### src/rtl/dfr_pkg.sv
// dfr_pkg: shared definitions for the capture controller.
//   state_t      : capture FSM encoding (IDLE / CAPTURE / DONE)
//   DFR_*        : default parameter values for address, data and period widths
package dfr_pkg;

  typedef enum logic [1:0] {
    ST_IDLE    = 2'd0,
    ST_CAPTURE = 2'd1,
    ST_DONE    = 2'd2
  } state_t;

  localparam int DFR_ADDR_W   = 20;
  localparam int DFR_DATA_W   = 32;
  localparam int DFR_PERIOD_W = 16;

endpackage

### src/rtl/dfr_capture_ctrl_if.sv
// dfr_capture_ctrl_if: history-RAM port plus the readback request port.
//   ram_wen/ram_addr/ram_din -> RAM, ram_dout <- RAM (1-cycle synchronous read)
//   rd_req/rd_addr           -> controller, rd_grant/rd_valid/rd_data <- controller
//   master: controller side, slave: RAM + readback requester side.
interface dfr_capture_ctrl_if
  import dfr_pkg::*;
#(
  parameter int ADDR_WIDTH = DFR_ADDR_W,
  parameter int DATA_WIDTH = DFR_DATA_W
) ();

  logic                  ram_wen;
  logic [ADDR_WIDTH-1:0] ram_addr;
  logic [DATA_WIDTH-1:0] ram_din;
  logic [DATA_WIDTH-1:0] ram_dout;
  logic                  rd_req;
  logic [ADDR_WIDTH-1:0] rd_addr;
  logic                  rd_grant;
  logic                  rd_valid;
  logic [DATA_WIDTH-1:0] rd_data;

  modport master (
    output ram_wen, ram_addr, ram_din,
    input  ram_dout,
    input  rd_req, rd_addr,
    output rd_grant, rd_valid, rd_data
  );

  modport slave (
    input  ram_wen, ram_addr, ram_din,
    output ram_dout,
    output rd_req, rd_addr,
    input  rd_grant, rd_valid, rd_data
  );

endinterface

### src/rtl/dfr_capture_ctrl_cnt.sv
// dfr_capture_ctrl_cnt: clearable up-counter used for sample_count.
//   S_AXI_ACLK/S_AXI_ARESETN : clock, async active-low reset
//   i_clr : synchronous clear (wins over i_inc)
//   i_inc : increment by one
//   o_cnt : current count
module dfr_capture_ctrl_cnt #(
  parameter int W = 21
) (
  input  logic         S_AXI_ACLK,
  input  logic         S_AXI_ARESETN,
  input  logic         i_clr,
  input  logic         i_inc,
  output logic [W-1:0] o_cnt
);

  always_ff @(posedge S_AXI_ACLK or negedge S_AXI_ARESETN) begin
    if (!S_AXI_ARESETN)  o_cnt <= '0;
    else if (i_clr)      o_cnt <= '0;
    else if (i_inc)      o_cnt <= o_cnt + W'(1);
  end

endmodule

### src/rtl/dfr_capture_ctrl.sv
// dfr_capture_ctrl: writes one reservoir sample into the history RAM every
// (sample_period+1) cycles until num_samples have been stored, and shares the
// RAM port with a readback requester (capture writes always win).
//   S_AXI_ACLK, S_AXI_ARESETN : clock, async active-low reset
//   start, abort              : run control pulses
//   num_samples, sample_period: run configuration, latched on start
//   din                       : sample to store
//   busy, done, sample_count  : status
//   bus (master)              : RAM port + readback port
module dfr_capture_ctrl
  import dfr_pkg::*;
#(
  parameter int ADDR_WIDTH   = DFR_ADDR_W,
  parameter int DATA_WIDTH   = DFR_DATA_W,
  parameter int PERIOD_WIDTH = DFR_PERIOD_W
) (
  input  logic                    S_AXI_ACLK,
  input  logic                    S_AXI_ARESETN,
  input  logic                    start,
  input  logic                    abort,
  input  logic [ADDR_WIDTH:0]     num_samples,
  input  logic [PERIOD_WIDTH-1:0] sample_period,
  input  logic [DATA_WIDTH-1:0]   din,
  output logic                    busy,
  output logic                    done,
  output logic [ADDR_WIDTH:0]     sample_count,
  dfr_capture_ctrl_if.master      bus
);

  localparam logic [ADDR_WIDTH:0] MAX_N = {1'b1, {ADDR_WIDTH{1'b0}}};
  localparam logic [ADDR_WIDTH:0] ONE_N = {{ADDR_WIDTH{1'b0}}, 1'b1};

  state_t                  r_state, w_state_nxt;
  logic [ADDR_WIDTH:0]     r_num;
  logic [PERIOD_WIDTH-1:0] r_period, r_pcnt;
  logic                    r_rd_vld;
  logic                    w_start, w_tick, w_wen, w_last, w_grant;
  logic [ADDR_WIDTH:0]     w_num_clamp;

  // start is only honoured outside CAPTURE; abort has no meaning there.
  assign w_start     = start & (r_state != ST_CAPTURE);
  assign w_num_clamp = (num_samples > MAX_N) ? MAX_N : num_samples;
  assign w_tick      = (r_pcnt == r_period);
  // abort squashes a write landing in the same cycle
  assign w_wen       = (r_state == ST_CAPTURE) & w_tick & ~abort;
  assign w_last      = w_wen & (sample_count == r_num - ONE_N);
  assign w_grant     = bus.rd_req & ~w_wen;

  always_ff @(posedge S_AXI_ACLK or negedge S_AXI_ARESETN) begin
    if (!S_AXI_ARESETN) r_state <= ST_IDLE;
    else                r_state <= w_state_nxt;
  end

  always_comb begin
    w_state_nxt = r_state;
    case (r_state)
      ST_IDLE, ST_DONE:
        if (start) w_state_nxt = (num_samples == '0) ? ST_DONE : ST_CAPTURE;
      ST_CAPTURE:
        if (abort)       w_state_nxt = ST_IDLE;
        else if (w_last) w_state_nxt = ST_DONE;
      default:           w_state_nxt = ST_IDLE;
    endcase
  end

  // config latch and period counter; the counter wraps on each write slot
  always_ff @(posedge S_AXI_ACLK or negedge S_AXI_ARESETN) begin
    if (!S_AXI_ARESETN) begin
      r_num    <= '0;
      r_period <= '0;
      r_pcnt   <= '0;
    end else if (w_start) begin
      r_num    <= w_num_clamp;
      r_period <= sample_period;
      r_pcnt   <= '0;
    end else if (r_state == ST_CAPTURE) begin
      r_pcnt   <= w_tick ? '0 : r_pcnt + PERIOD_WIDTH'(1);
    end
  end

  dfr_capture_ctrl_cnt #(.W(ADDR_WIDTH+1)) u_cnt (
    .S_AXI_ACLK    (S_AXI_ACLK),
    .S_AXI_ARESETN (S_AXI_ARESETN),
    .i_clr         (w_start),
    .i_inc         (w_wen),
    .o_cnt         (sample_count)
  );

  always_ff @(posedge S_AXI_ACLK or negedge S_AXI_ARESETN) begin
    if (!S_AXI_ARESETN) r_rd_vld <= 1'b0;
    else                r_rd_vld <= w_grant;
  end

  assign busy = (r_state == ST_CAPTURE);
  // done is sticky exactly as long as the FSM sits in DONE
  assign done = (r_state == ST_DONE);

  assign bus.ram_wen  = w_wen;
  assign bus.ram_din  = din;
  assign bus.ram_addr = w_wen   ? sample_count[ADDR_WIDTH-1:0] :
                        w_grant ? bus.rd_addr : '0;
  assign bus.rd_grant = w_grant;
  assign bus.rd_valid = r_rd_vld;
  assign bus.rd_data  = bus.ram_dout;

endmodule

### src/flat_wrapper.sv
// flat-port wrapper written by rule: the top's interface ports become plain ports
module dfr_capture_ctrl_flat import dfr_pkg::*;
#(
  parameter int ADDR_WIDTH   = DFR_ADDR_W,
  parameter int DATA_WIDTH   = DFR_DATA_W,
  parameter int PERIOD_WIDTH = DFR_PERIOD_W
)
  (S_AXI_ACLK, S_AXI_ARESETN, start, abort, num_samples, sample_period, din, busy, done, sample_count, bus_ram_wen, bus_ram_addr, bus_ram_din, bus_ram_dout, bus_rd_req, bus_rd_addr, bus_rd_grant, bus_rd_valid, bus_rd_data);
  dfr_capture_ctrl_if #(.ADDR_WIDTH(ADDR_WIDTH), .DATA_WIDTH(DATA_WIDTH)) bus_i ();
  input  logic S_AXI_ACLK;
  input  logic S_AXI_ARESETN;
  input  logic start;
  input  logic abort;
  input  logic [ADDR_WIDTH:0] num_samples;
  input  logic [PERIOD_WIDTH-1:0] sample_period;
  input  logic [DATA_WIDTH-1:0] din;
  output logic busy;
  output logic done;
  output logic [ADDR_WIDTH:0] sample_count;
  output wire logic [$bits(bus_i.ram_wen)-1:0] bus_ram_wen;
  output wire logic [$bits(bus_i.ram_addr)-1:0] bus_ram_addr;
  output wire logic [$bits(bus_i.ram_din)-1:0] bus_ram_din;
  input wire logic [$bits(bus_i.ram_dout)-1:0] bus_ram_dout;
  input wire logic [$bits(bus_i.rd_req)-1:0] bus_rd_req;
  input wire logic [$bits(bus_i.rd_addr)-1:0] bus_rd_addr;
  output wire logic [$bits(bus_i.rd_grant)-1:0] bus_rd_grant;
  output wire logic [$bits(bus_i.rd_valid)-1:0] bus_rd_valid;
  output wire logic [$bits(bus_i.rd_data)-1:0] bus_rd_data;
  assign bus_ram_wen = bus_i.ram_wen;
  assign bus_ram_addr = bus_i.ram_addr;
  assign bus_ram_din = bus_i.ram_din;
  assign bus_i.ram_dout = bus_ram_dout;
  assign bus_i.rd_req = bus_rd_req;
  assign bus_i.rd_addr = bus_rd_addr;
  assign bus_rd_grant = bus_i.rd_grant;
  assign bus_rd_valid = bus_i.rd_valid;
  assign bus_rd_data = bus_i.rd_data;
  dfr_capture_ctrl #(.ADDR_WIDTH(ADDR_WIDTH), .DATA_WIDTH(DATA_WIDTH), .PERIOD_WIDTH(PERIOD_WIDTH)) u_core (.S_AXI_ACLK(S_AXI_ACLK), .S_AXI_ARESETN(S_AXI_ARESETN), .start(start), .abort(abort), .num_samples(num_samples), .sample_period(sample_period), .din(din), .busy(busy), .done(done), .sample_count(sample_count), .bus(bus_i));
endmodule
### config.mk
export PLATFORM = ihp-sg13g2
export DESIGN_NAME = dfr_capture_ctrl_flat
export DESIGN_NICKNAME = d
export VERILOG_FILES = /design/src/rtl/dfr_pkg.sv /design/src/rtl/dfr_capture_ctrl_if.sv /design/src/rtl/dfr_capture_ctrl_cnt.sv /design/src/rtl/dfr_capture_ctrl.sv /design/src/flat_wrapper.sv
export SDC_FILE = /design/constraint.sdc
export NUM_CORES = 1
export LEC_CHECK = 0
export BUFFER_PORTS_ARGS = -buffer_cell sg13g2_buf_2
export CAP_MARGIN = 20
export CORE_MARGIN = 22
export CORE_UTILIZATION = 45
export DETAILED_ROUTE_END_ITERATION = 8
export PLACE_DENSITY = 0.8
export SYNTH_ARGS = -nofsm -noshare
export SYNTH_HDL_FRONTEND = slang
export SYNTH_SLANG_ARGS = --single-unit
### constraint.sdc
create_clock -name S_AXI_ACLK -period 1.6 [get_ports S_AXI_ACLK]
set_input_delay 0.08 -clock S_AXI_ACLK [delete_from_list [all_inputs] [get_ports S_AXI_ACLK]]
set_output_delay 0.08 -clock S_AXI_ACLK [all_outputs]
set_load 0.1 [all_outputs]
# Word level (Yosys, flattened, before mapping)
# Index checks and enable logic that the tools add are counted.
# totals
reg_bits,77
latchBits,0
mem_bits_rw,0
rom_bits,0
input_bits,126
output_inout_bits,110
word_cells,43
n_memories,0
# op_classes
add_sub_neg,3
multipliers,0
n_div,0
order_cmp,1
eq_ne,7
shifts,0
n_mux,13
n_bitwise,7
n_reduce_logical,6
# op_table
operator,n
2-to-1 mux 21 bit,3
2-to-1 mux 16 bit,3
2-to-1 mux 20 bit,2
"adder 21 x 1 -> 21 bit, second input constant",1
== test 21 bit,1
"> comparator 21 bit, second input constant",1
zero test 21 bit,1
"subtractor 21 x 1 -> 21 bit, second input constant",1
"adder 16 x 1 -> 16 bit, second input constant",1
== test 16 bit,1
2-to-1 mux 2 bit,4
bitwise AND 1 bit,5
case mux 2 bit (2 select lines),1
nonzero test 2 bit,2
"inequality test 3 x 2 -> 1 bit, second input constant",1
"== test 2 x 1 -> 1 bit, second input constant",1
"== test 2 bit, second input constant",1
zero test 2 bit,1
"inequality test 2 x 1 -> 1 bit, second input constant",1
"inequality test 2 bit, second input constant",1
NOT 1 bit,2
AND reduction 2 bit,1
OR reduction 2 bit,1

# Longest topological paths before layout
# Gate-level depths: netlist of the first run.
# depth
word_depth,7
mapped_depth,11
mapped_depth_nobuf,8

# Hierarchy
# A second synthesis of the first run with hierarchy kept.
# unflattened
cells_unflattened,599
area_unflattened_um2,8988.0
# by_module_without_submodules
mod,n_inst,cells_per_inst,area_per_inst_um2,seq_area_each_um2
dfr_capture_ctrl,1,490,7037.5,2743.4
dfr_capture_ctrl_cnt,1,109,1950.5,1028.8

# Worst setup path after synthesis of the first run
# Ideal clock, no wire load.
# synth_timing
path_kind,register -> output
startpoint,reg u_core.r_pcnt[1]
endpoint,out bus_ram_addr[10]
arrival_time_ns,1.918
required_ns,1.520
slack_ns,-0.398
path_stages_with_launch,11
path_buffers,5
path_cell_list,dfrbpq_1 > buf_8 > xor2_1 > nor4_1 > nand4_1 > buf_4 > or2_1 > buf_4 > buf_2 > buf_2 > o21ai_1
# synth_between
elab_chain_len,7
# synth_lines
item,line_no,source
start: declaration,dfr_capture_ctrl.sv:35,"logic [PERIOD_WIDTH-1:0] r_period, r_pcnt;"
start signal: assignment,dfr_capture_ctrl.sv:77,r_pcnt <= w_tick ? '0 : r_pcnt + PERIOD_WIDTH'(1);
== test 16 bit *,dfr_capture_ctrl.sv:43,assign w_tick = (r_pcnt == r_period);
bitwise AND 1 bit * (2 in a row),dfr_capture_ctrl.sv:45,assign w_wen = (r_state == ST_CAPTURE) & w_tick & ~abort;
NOT 1 bit,dfr_capture_ctrl.sv:47,assign w_grant = bus.rd_req & ~w_wen;
bitwise AND 1 bit,dfr_capture_ctrl.sv:47,
2-to-1 mux 20 bit,dfr_capture_ctrl.sv:101,w_grant ? bus.rd_addr : '0;
2-to-1 mux 20 bit *,dfr_capture_ctrl.sv:100,assign bus.ram_addr = w_wen ? sample_count[ADDR_WIDTH-1:0] :
end: declaration,flat_wrapper.sv:21,output wire logic [$bits(bus_i.ram_addr)-1:0] bus_ram_addr;
# Mark *: on every way between the ends. The rest lies on a longest branch, timed or not.

# Worst setup path in the final report of the first run
# layout_timing
startpoint,reg u_core.r_pcnt[6]
endpoint,out bus_ram_addr[11]
# The elaborated chain is that of the path after synthesis.

==> key figures, run 1 <==
Outcome
  • Status: finished, violations left
  • Violated checks: max-fanout violations, negative setup slack

Timing
  • Clock Skews: between 0.009 and 0.01 ns
  • Max-fanout violation count: 1
  • RSZ-0062 raised after global routing: yes
  • Final setup fails: 22
  • Slew Limit Fails: 0
  • Slew Limit Headroom: 88.6%
  • Fin crit share: 110%
  • Least-Margin Pin Slew: 0.286 ns
  • Worst setup margin: -0.165 ns
  • Post-Route Setup TNS: -2.94 ns
  • Highest Clock Rate: 567 MHz
  • Final number of hold-violating endpoints: 0
  • Final min period: 1.77 ns

Finish
  • Antenna cell count: 0
  • Layout cell share with drive strength beyond 1: 24.2%
  • Post-layout nets: between 800 and 900
  • Post-layout instance area: around 0.012 mm^2
  • Syn-to-layout area delta: 35.4%
  • Fill count: 957

Placed design
  • DP Wirelength: 17200 um
  • Routability cong.: 0.576
  • Input/output buffers: between 100 and 150
  • Placed cell area: 0.0104 mm^2

Power and ir drop
  • Seq pwr share: a little under half
  • Net switching fraction of the power: roughly a fifth
  • P per Cell Area: 518 mW/mm^2
  • Clock power share: 35.3%
  • Logic pwr share: 17.6%
  • Switching power: 1350 uW
  • Internal power: slightly below 5000 uW
  • Lkg Pwr: 0.591 uW
  • Worst ir drop on vdd: 7.18 mV

Global routing
  • Initial antenna violation count: 0
  • First-pass GRT wire length: 32400 um
  • Total track usage: 8.40%
  • Grt ovf: 0
  • Vias in the first global route: 4694
  • Largest net degree at the start of global routing: 17

Job
  • Max_cap viols: 0

Setup path
  • Max Fanout on Critical Path: 8
  • Crit path launch: u_core.r_pcnt[6]
  • CP Launch Type: flop
  • Critical Path Sink Type: output pin
  • Critical path class: reg -> out
  • FF-to-FF setup slack: about 0.04 ns
  • Worst EP required: 1.52 ns
  • CP arrival: 1.69 ns
  • Reg-to-reg critical path startpoint: u_core.r_pcnt[6]

Clock tree
  • Clk buf depth: 2
  • Clock root buffer: buf_8
  • Clk slew on worst S/H paths: 0.03 ns
  • Cts bufs inserted: 17
  • CTS tree: done
  • Clock Sinks: 77
  • Clock latency on the worst-skew pair: 0.30 ns
  • H-Tree Depth: 4

Routing
  • Vias: 4708
  • First drt pass iteration count: 4
  • Metal2 wire length: 10800 um
  • Iter 0 DRT Violations: 298
  • DRC Markers: 0
  • WL Metal4: 1440 um
  • Final ANT Viol Nets: 0
  • Vias per std cell: just over 6
  • Final WL: 21600 um
  • WL Metal3: 9330 um
  • Routed len/inst: 28.5 um

Floorplanning
  • Die height: 186 um
  • Core Area: about 0.020 mm^2
  • I/O pin cnt: 236
  • Die width: 186 um
  • Initial Util: 45.7%
  • FP Rows: 37
  • # Taps: 0
  • Die area: 0.0344 mm^2

Yosys
  • Largest area contributor in the netlist: dfrbpq_1
  • Synth top area cells: dfrbpq_1, buf_1, o21ai_1
  • Syn Area/Cell: 14.8 um^2
  • Yosys reg bits: 77
  • Synth top area share: 41.9%
  • Post-synth top flop: dfrbpq_1
  • Synthesized Nets: 734
  • Synth warn: 1
  • Synthesized instance count: 608
  • Yosys cell types: 35
  • Post-synthesis sequential area ratio: about two fifths
  • Post-synthesis cell area: 0.00901 mm^2

Worst hold path
  • HP Start: num_samples[6]
  • Hold Crit Class: in -> reg
synth_stat cells, types with 13 or more instances:
cell type and count:
buf_1 86, nor4_1 24, nor3_1 13, inv_1 40, xnor2_1 31, dfrbpq_1 77, nor2_1 45, nand3_1 32
mux2_1 21, xor2_1 23, nand2_1 32, a22oi_1 17, o21ai_1 50
per-layer routing:
layer | share of wire [%] | track usage, %
Metal2 | 50 | 20.9
Metal3 | 43 | 12.9
Metal4 | 6.7 | 0.783
Metal5 | 0 | 0
power groups by stage:
stage	clock network [uW]	registers [uW]	logic (uW)
after floorplan	0	2960	1020
after global placement	0	2990	965
after detailed placement	0	3000	1000
after CTS	2260	2980	1090
after global routing	2350	2990	1190
final	2230	2980	1110
critical path, stage by stage (launching register included):
cell and delay (ns):
dfrbpq_2 0.20, xor2_1 0.11, nor4_1 0.15, nand4_1 0.14
buf_2 0.12, or2_1 0.13, buf_8 0.10, buf_2 0.09
o21ai_1 0.20, buf_16 0.15
stage by stage:
stage / hold WS [ns] / worst slack, ns / utilization [%] / cells / power (uW)
floorplan: 0.177 / -0.314 / - / 608 / 3980
global placement: 0.160 / 0.0608 / 52.8 / 679 / 3950
detailed placement: 0.160 / 0.0351 / 52.8 / 679 / 4000
CTS: 0.00993 / -0.168 / 61.0 / 751 / 6330
global route: 0.0289 / -0.258 / 61.8 / 757 / 6530
finish: 0.0141 / -0.165 / 61.8 / 757 / 6320
cell usage in the layout (no fill, tap or decap), types with 4 or more instances in the layout:
cell            n
nor4_1         21
nor2b_1         7
or3_1           4
nand2b_1       12
nor4_2          4
dlygate4sd3_1  35
and4_1          7
buf_16         39
a21oi_1        11
nand3_1        32
o21ai_1        50
nand2_1        29
a21o_1          4
inv_1          43
buf_2          93
or2_1           6
mux2_1         21
nor2_1         45
nand4_1        11
nor3_1         13
buf_8          10
xor2_1         23
dfrbpq_1       54
or4_1           5
buf_1          73
and2_1         11
a22oi_1        17
dfrbpq_2       23
xnor2_1        31
kinds of logic after synthesis:
logic type      synth area share (%)
compound gates                  9.34
xor+xnor                        8.70
buf+inv                         12.6
flops                           41.9
mux                             4.23
simple gates                    23.2
sequential cells by signal, summed over array words and instances (netlist names):
name / cells
u_core.bus.rd_valid: 1
u_core.r_num: 21
u_core.r_pcnt: 16
u_core.r_period: 16
u_core.r_state: 2
u_core.u_cnt.o_cnt: 21
final timing paths:
check                                         end  cells past startpoint
max                              bus_ram_addr[11]                      9
max reg2reg                 u_core.u_cnt.o_cnt[3]                     10
max in group asynchronous         u_core.r_num[6]                      4
min reg2reg                     u_core.r_pcnt[14]                      1
min                               u_core.r_num[6]                      3
min in group asynchronous  u_core.u_cnt.o_cnt[18]                      2
final cells by class:
class / count / area (um^2) / share of cell area [%]
multi-input cells: 383 / 4150 / 34.0
flip-flops and latches: 77 / 3810 / 31.3
repair buffers: 225 / 3160 / 25.9
clock buffers: 27 / 822 / 6.74
inverters: 42 / 243 / 1.99
clock inverters: 3 / 16.3 / 0.134
repair_timing:
action | CTS | global route
endpoints found under the setup margin | 22 | 38
resized for setup | 33 | 15
pin swaps | 16 | 19
cloned | 0 | 0
hold buffers | 35 | 0
setup buffers | 7 | 7
hold endpoints to repair | 38 | 0
No activity file was read; power rests on OpenSTA's default activity.
==> run 2, diff against run 1 <==
--- a/config.mk
+++ b/config.mk
@@ -7,10 +7,14 @@
 export LEC_CHECK = 0
 export BUFFER_PORTS_ARGS = -buffer_cell sg13g2_buf_2
 export CAP_MARGIN = 20
+export CELL_PAD_IN_SITES_DETAIL_PLACEMENT = 0
+export CELL_PAD_IN_SITES_GLOBAL_PLACEMENT = 1
 export CORE_MARGIN = 22
-export CORE_UTILIZATION = 45
+export CORE_UTILIZATION = 34
 export DETAILED_ROUTE_END_ITERATION = 8
-export PLACE_DENSITY = 0.8
+export PLACE_DENSITY = 0.81
+export RECOVER_POWER = 100
+export REMOVE_ABC_BUFFERS = 1
 export SYNTH_ARGS = -nofsm -noshare
 export SYNTH_HDL_FRONTEND = slang
 export SYNTH_SLANG_ARGS = --single-unit
==> run 2 against run 1 <==
Net effect:
- the run still ends with max-fanout violations, negative setup slack unresolved
- setup slack worse by 0.059 ns
- clock power shrank 4%
- core utilization down 15 points
- maximum frequency down 3.2%
- clock-buffer cell count shrank 10
- combinational power about the same
- non-clock buffer count up 20
- via count grew 2.5%
- total power decreased by 0.99%
==> key figures, run 2 (synthesis gave the netlist of run 1 again) <==
Timing
  • Slew Limit Fails: 0
  • Slew Limit Headroom: 82.2%
  • RSZ-0062 raised after global routing: yes
  • Final min period: 1.82 ns
  • Final number of hold-violating endpoints: 0
  • Clock Skews: 0.00691 ns
  • Worst setup margin: -0.224 ns
  • Fin crit share: 114%
  • Highest Clock Rate: between 500 and 600 MHz
  • Max-fanout violation count: 1
  • Final setup fails: 21
  • Least-Margin Pin Slew: 0.445 ns

Finish
  • Antenna cell count: 0
  • Largest regs: u_core.r_num x21, u_core.u_cnt.o_cnt x21
  • Post-layout util: a little under half
  • Post-layout nets: a little under 900
  • Post-layout instance area: 0.0122 mm^2
  • Commonest non-fill, non-tap cells in the layout: buf_1, buf_2, dfrbpq_1
  • Syn-to-layout area delta: 34.9%
  • Fill count: 1489
  • Post-Layout Cell Count: 767
  • Commonest non-fill, non-tap cell in the layout: buf_1
  • Layout cell share with drive strength beyond 1: 19.7%

Placed design
  • Routability cong.: 0.547
  • DP Wirelength: 20500 um
  • Input/output buffers: around 110
  • Placed cell area: approximately 0.010 mm^2
  • DP Cell Count: 692

Global routing
  • Grt ovf: 0
  • Vias in the first global route: 4903
  • Total track usage: 7.96%
  • Metal2 Resource Use GR: 17.3%
  • First-pass GRT wire length: 37000 um
  • Initial antenna violation count: 0
  • Largest net degree at the start of global routing: 17
  • Top Usage Layer GRT: Metal2
  • Grt Metal4 use: 0%
  • Metal3 usage: 13.4%

Setup path
  • CP arrival: about 1.7 ns
  • Critical path cell sequence: xor2_1, nor4_2, nand4_1, or2_1, buf_2, buf_8, o21ai_1, buf_16
  • Critical path class: reg -> out
  • Worst path slowest cell: o21ai_1
  • Max Fanout on Critical Path: 4
  • Worst EP required: 1.52 ns
  • CP Launch Type: flop
  • Critical Path Sink Type: output pin
  • Critical Path Max Stage Delay: 0.25 ns

Floorplanning
  • Die width: 207 um
  • # Taps: 0
  • Die area: roughly 0.043 mm^2
  • Initial Util: 35.0%
  • I/O pin cnt: 236
  • Die height: 207 um
  • Core Area: 0.0258 mm^2
  • FP Rows: 42

Clock tree
  • Clock Sinks: 77
  • Clk slew on worst S/H paths: 0.03 ns
  • CTS tree: done
  • Clk buf depth: 2
  • H-Tree Depth: 4
  • Cts bufs inserted: 17
  • Clock latency on the worst-skew pair: 0.30 ns
  • Clock root buffer: buf_8

Routing
  • First drt pass iteration count: 4
  • Final ANT Viol Nets: 0
  • Vias per std cell: 6.29
  • Routed len/inst: between 30 and 40 um
  • Vias: 4824
  • DRC Markers: 0
  • Final WL: 25700 um
  • Iter 0 DRT Violations: 262

Worst hold path
  • Hold Crit Class: in -> reg

Power and ir drop
  • Seq pwr share: between 40 and 50%
  • P per Cell Area: 515 mW/mm^2
  • Lkg Pwr: 0.953 uW
  • Clock power share: 34.3%
  • Worst ir drop on vdd: 12.0 mV
  • Logic pwr share: a little under a fifth
  • Net switching fraction of the power: between 20 and 25%
  • Switching power: 1340 uW
  • Internal power: 4910 uW

Job
  • Max_cap viols: 0

Outcome
  • Status: finished, violations left
  • Violated checks: max-fanout violations, negative setup slack
==> run 2: changes by cell type in the layout (fill, tap and decap cells not counted), moves of 2 or more <==
cell | before | now
buf_1 | 73 | 108
buf_2 | 93 | 70
dfrbpq_1 | 54 | 66
dfrbpq_2 | 23 | 11
buf_8 | 10 | 5
buf_4 | 2 | 5
nor4_1 | 21 | 18
nor4_2 | 4 | 7
nor2_1 | 45 | 43
nor2_2 | 0 | 2
nor3_1 | 13 | 11
nor3_2 | 2 | 4
==> run 2: per-layer routing <==
metal / wire [um] / part of all wire, %
Metal2: 12100 / 47
Metal3: 11900 / 46
Metal4: 499 / 1.9
Metal5: 1230 / 4.8
==> run 2: cell type report <==
cell class / count / area, um^2 / area share [%]
Multi-Input combinational cell: 383 / 4200 / 34.5
Clock buffer: 17 / 749 / 6.16
Timing Repair Buffer: 245 / 3170 / 26.1
Inverter: 42 / 232 / 1.91
Clock inverter: 3 / 16.3 / 0.134
Sequential cell: 77 / 3790 / 31.2
==> run 2: timing repair <==
action                                  CTS  global route
endpoints found under the setup margin   30            41
setup buffers                             8            11
endpoints found under the hold margin    36             0
hold buffers                             36             0
pin swaps                                 9            24
gates resized for setup                  22            28
==> run 2: per-stage QoR <==
stage,hold slack (ns),worst slack (ns),power (uW),TNS [ns]
after floorplan,0.160,-0.802,3560,-20.88
after global placement,0.161,-0.0421,3960,-0.335
after detailed placement,0.161,-0.0739,4000,-0.713
after CTS,0.0528,-0.245,6250,-3.97
after global routing,0.0625,-0.336,6460,-6.54
final,0.0697,-0.224,6260,-3.20
==> run 2: worst max-delay path, delay by kind of cell (launching register included) <==
| family | cells | cell delay, ns |
|---|---|---|
| buffers and inverters | 3 | 0.36 |
| AOI/OAI and AO/OA | 1 | 0.25 |
| DFF | 1 | 0.20 |
| xor gates and xnor gates | 1 | 0.11 |
| and+or+nand+nor | 3 | 0.54 |
==> run 2: final timing paths <==
check	startpoint	endpoint	slack, ns	cells past startpoint
max	u_core.r_pcnt[3]	bus_ram_addr[19]	-0.22	8
min	abort	u_core.r_state[0]	0.07	3
max reg2reg	u_core.r_pcnt[3]	u_core.u_cnt.o_cnt[10]	0.01	11
min reg2reg	u_core.r_num[8]	u_core.r_num[8]	0.30	2
max in group asynchronous	S_AXI_ARESETN	u_core.u_cnt.o_cnt[20]	0.99	3
min in group asynchronous	S_AXI_ARESETN	u_core.r_num[4]	0.24	2
==> run 2: power groups by stage <==
| stage | Clock, uW | Combinational (uW) | Sequential, uW |
|---|---|---|---|
| after floorplan | 0 | 574 | 2990 |
| after global placement | 0 | 984 | 2980 |
| after detailed placement | 0 | 1020 | 2990 |
| after CTS | 2170 | 1110 | 2970 |
| after global routing | 2250 | 1220 | 2990 |
| final | 2150 | 1140 | 2970 |
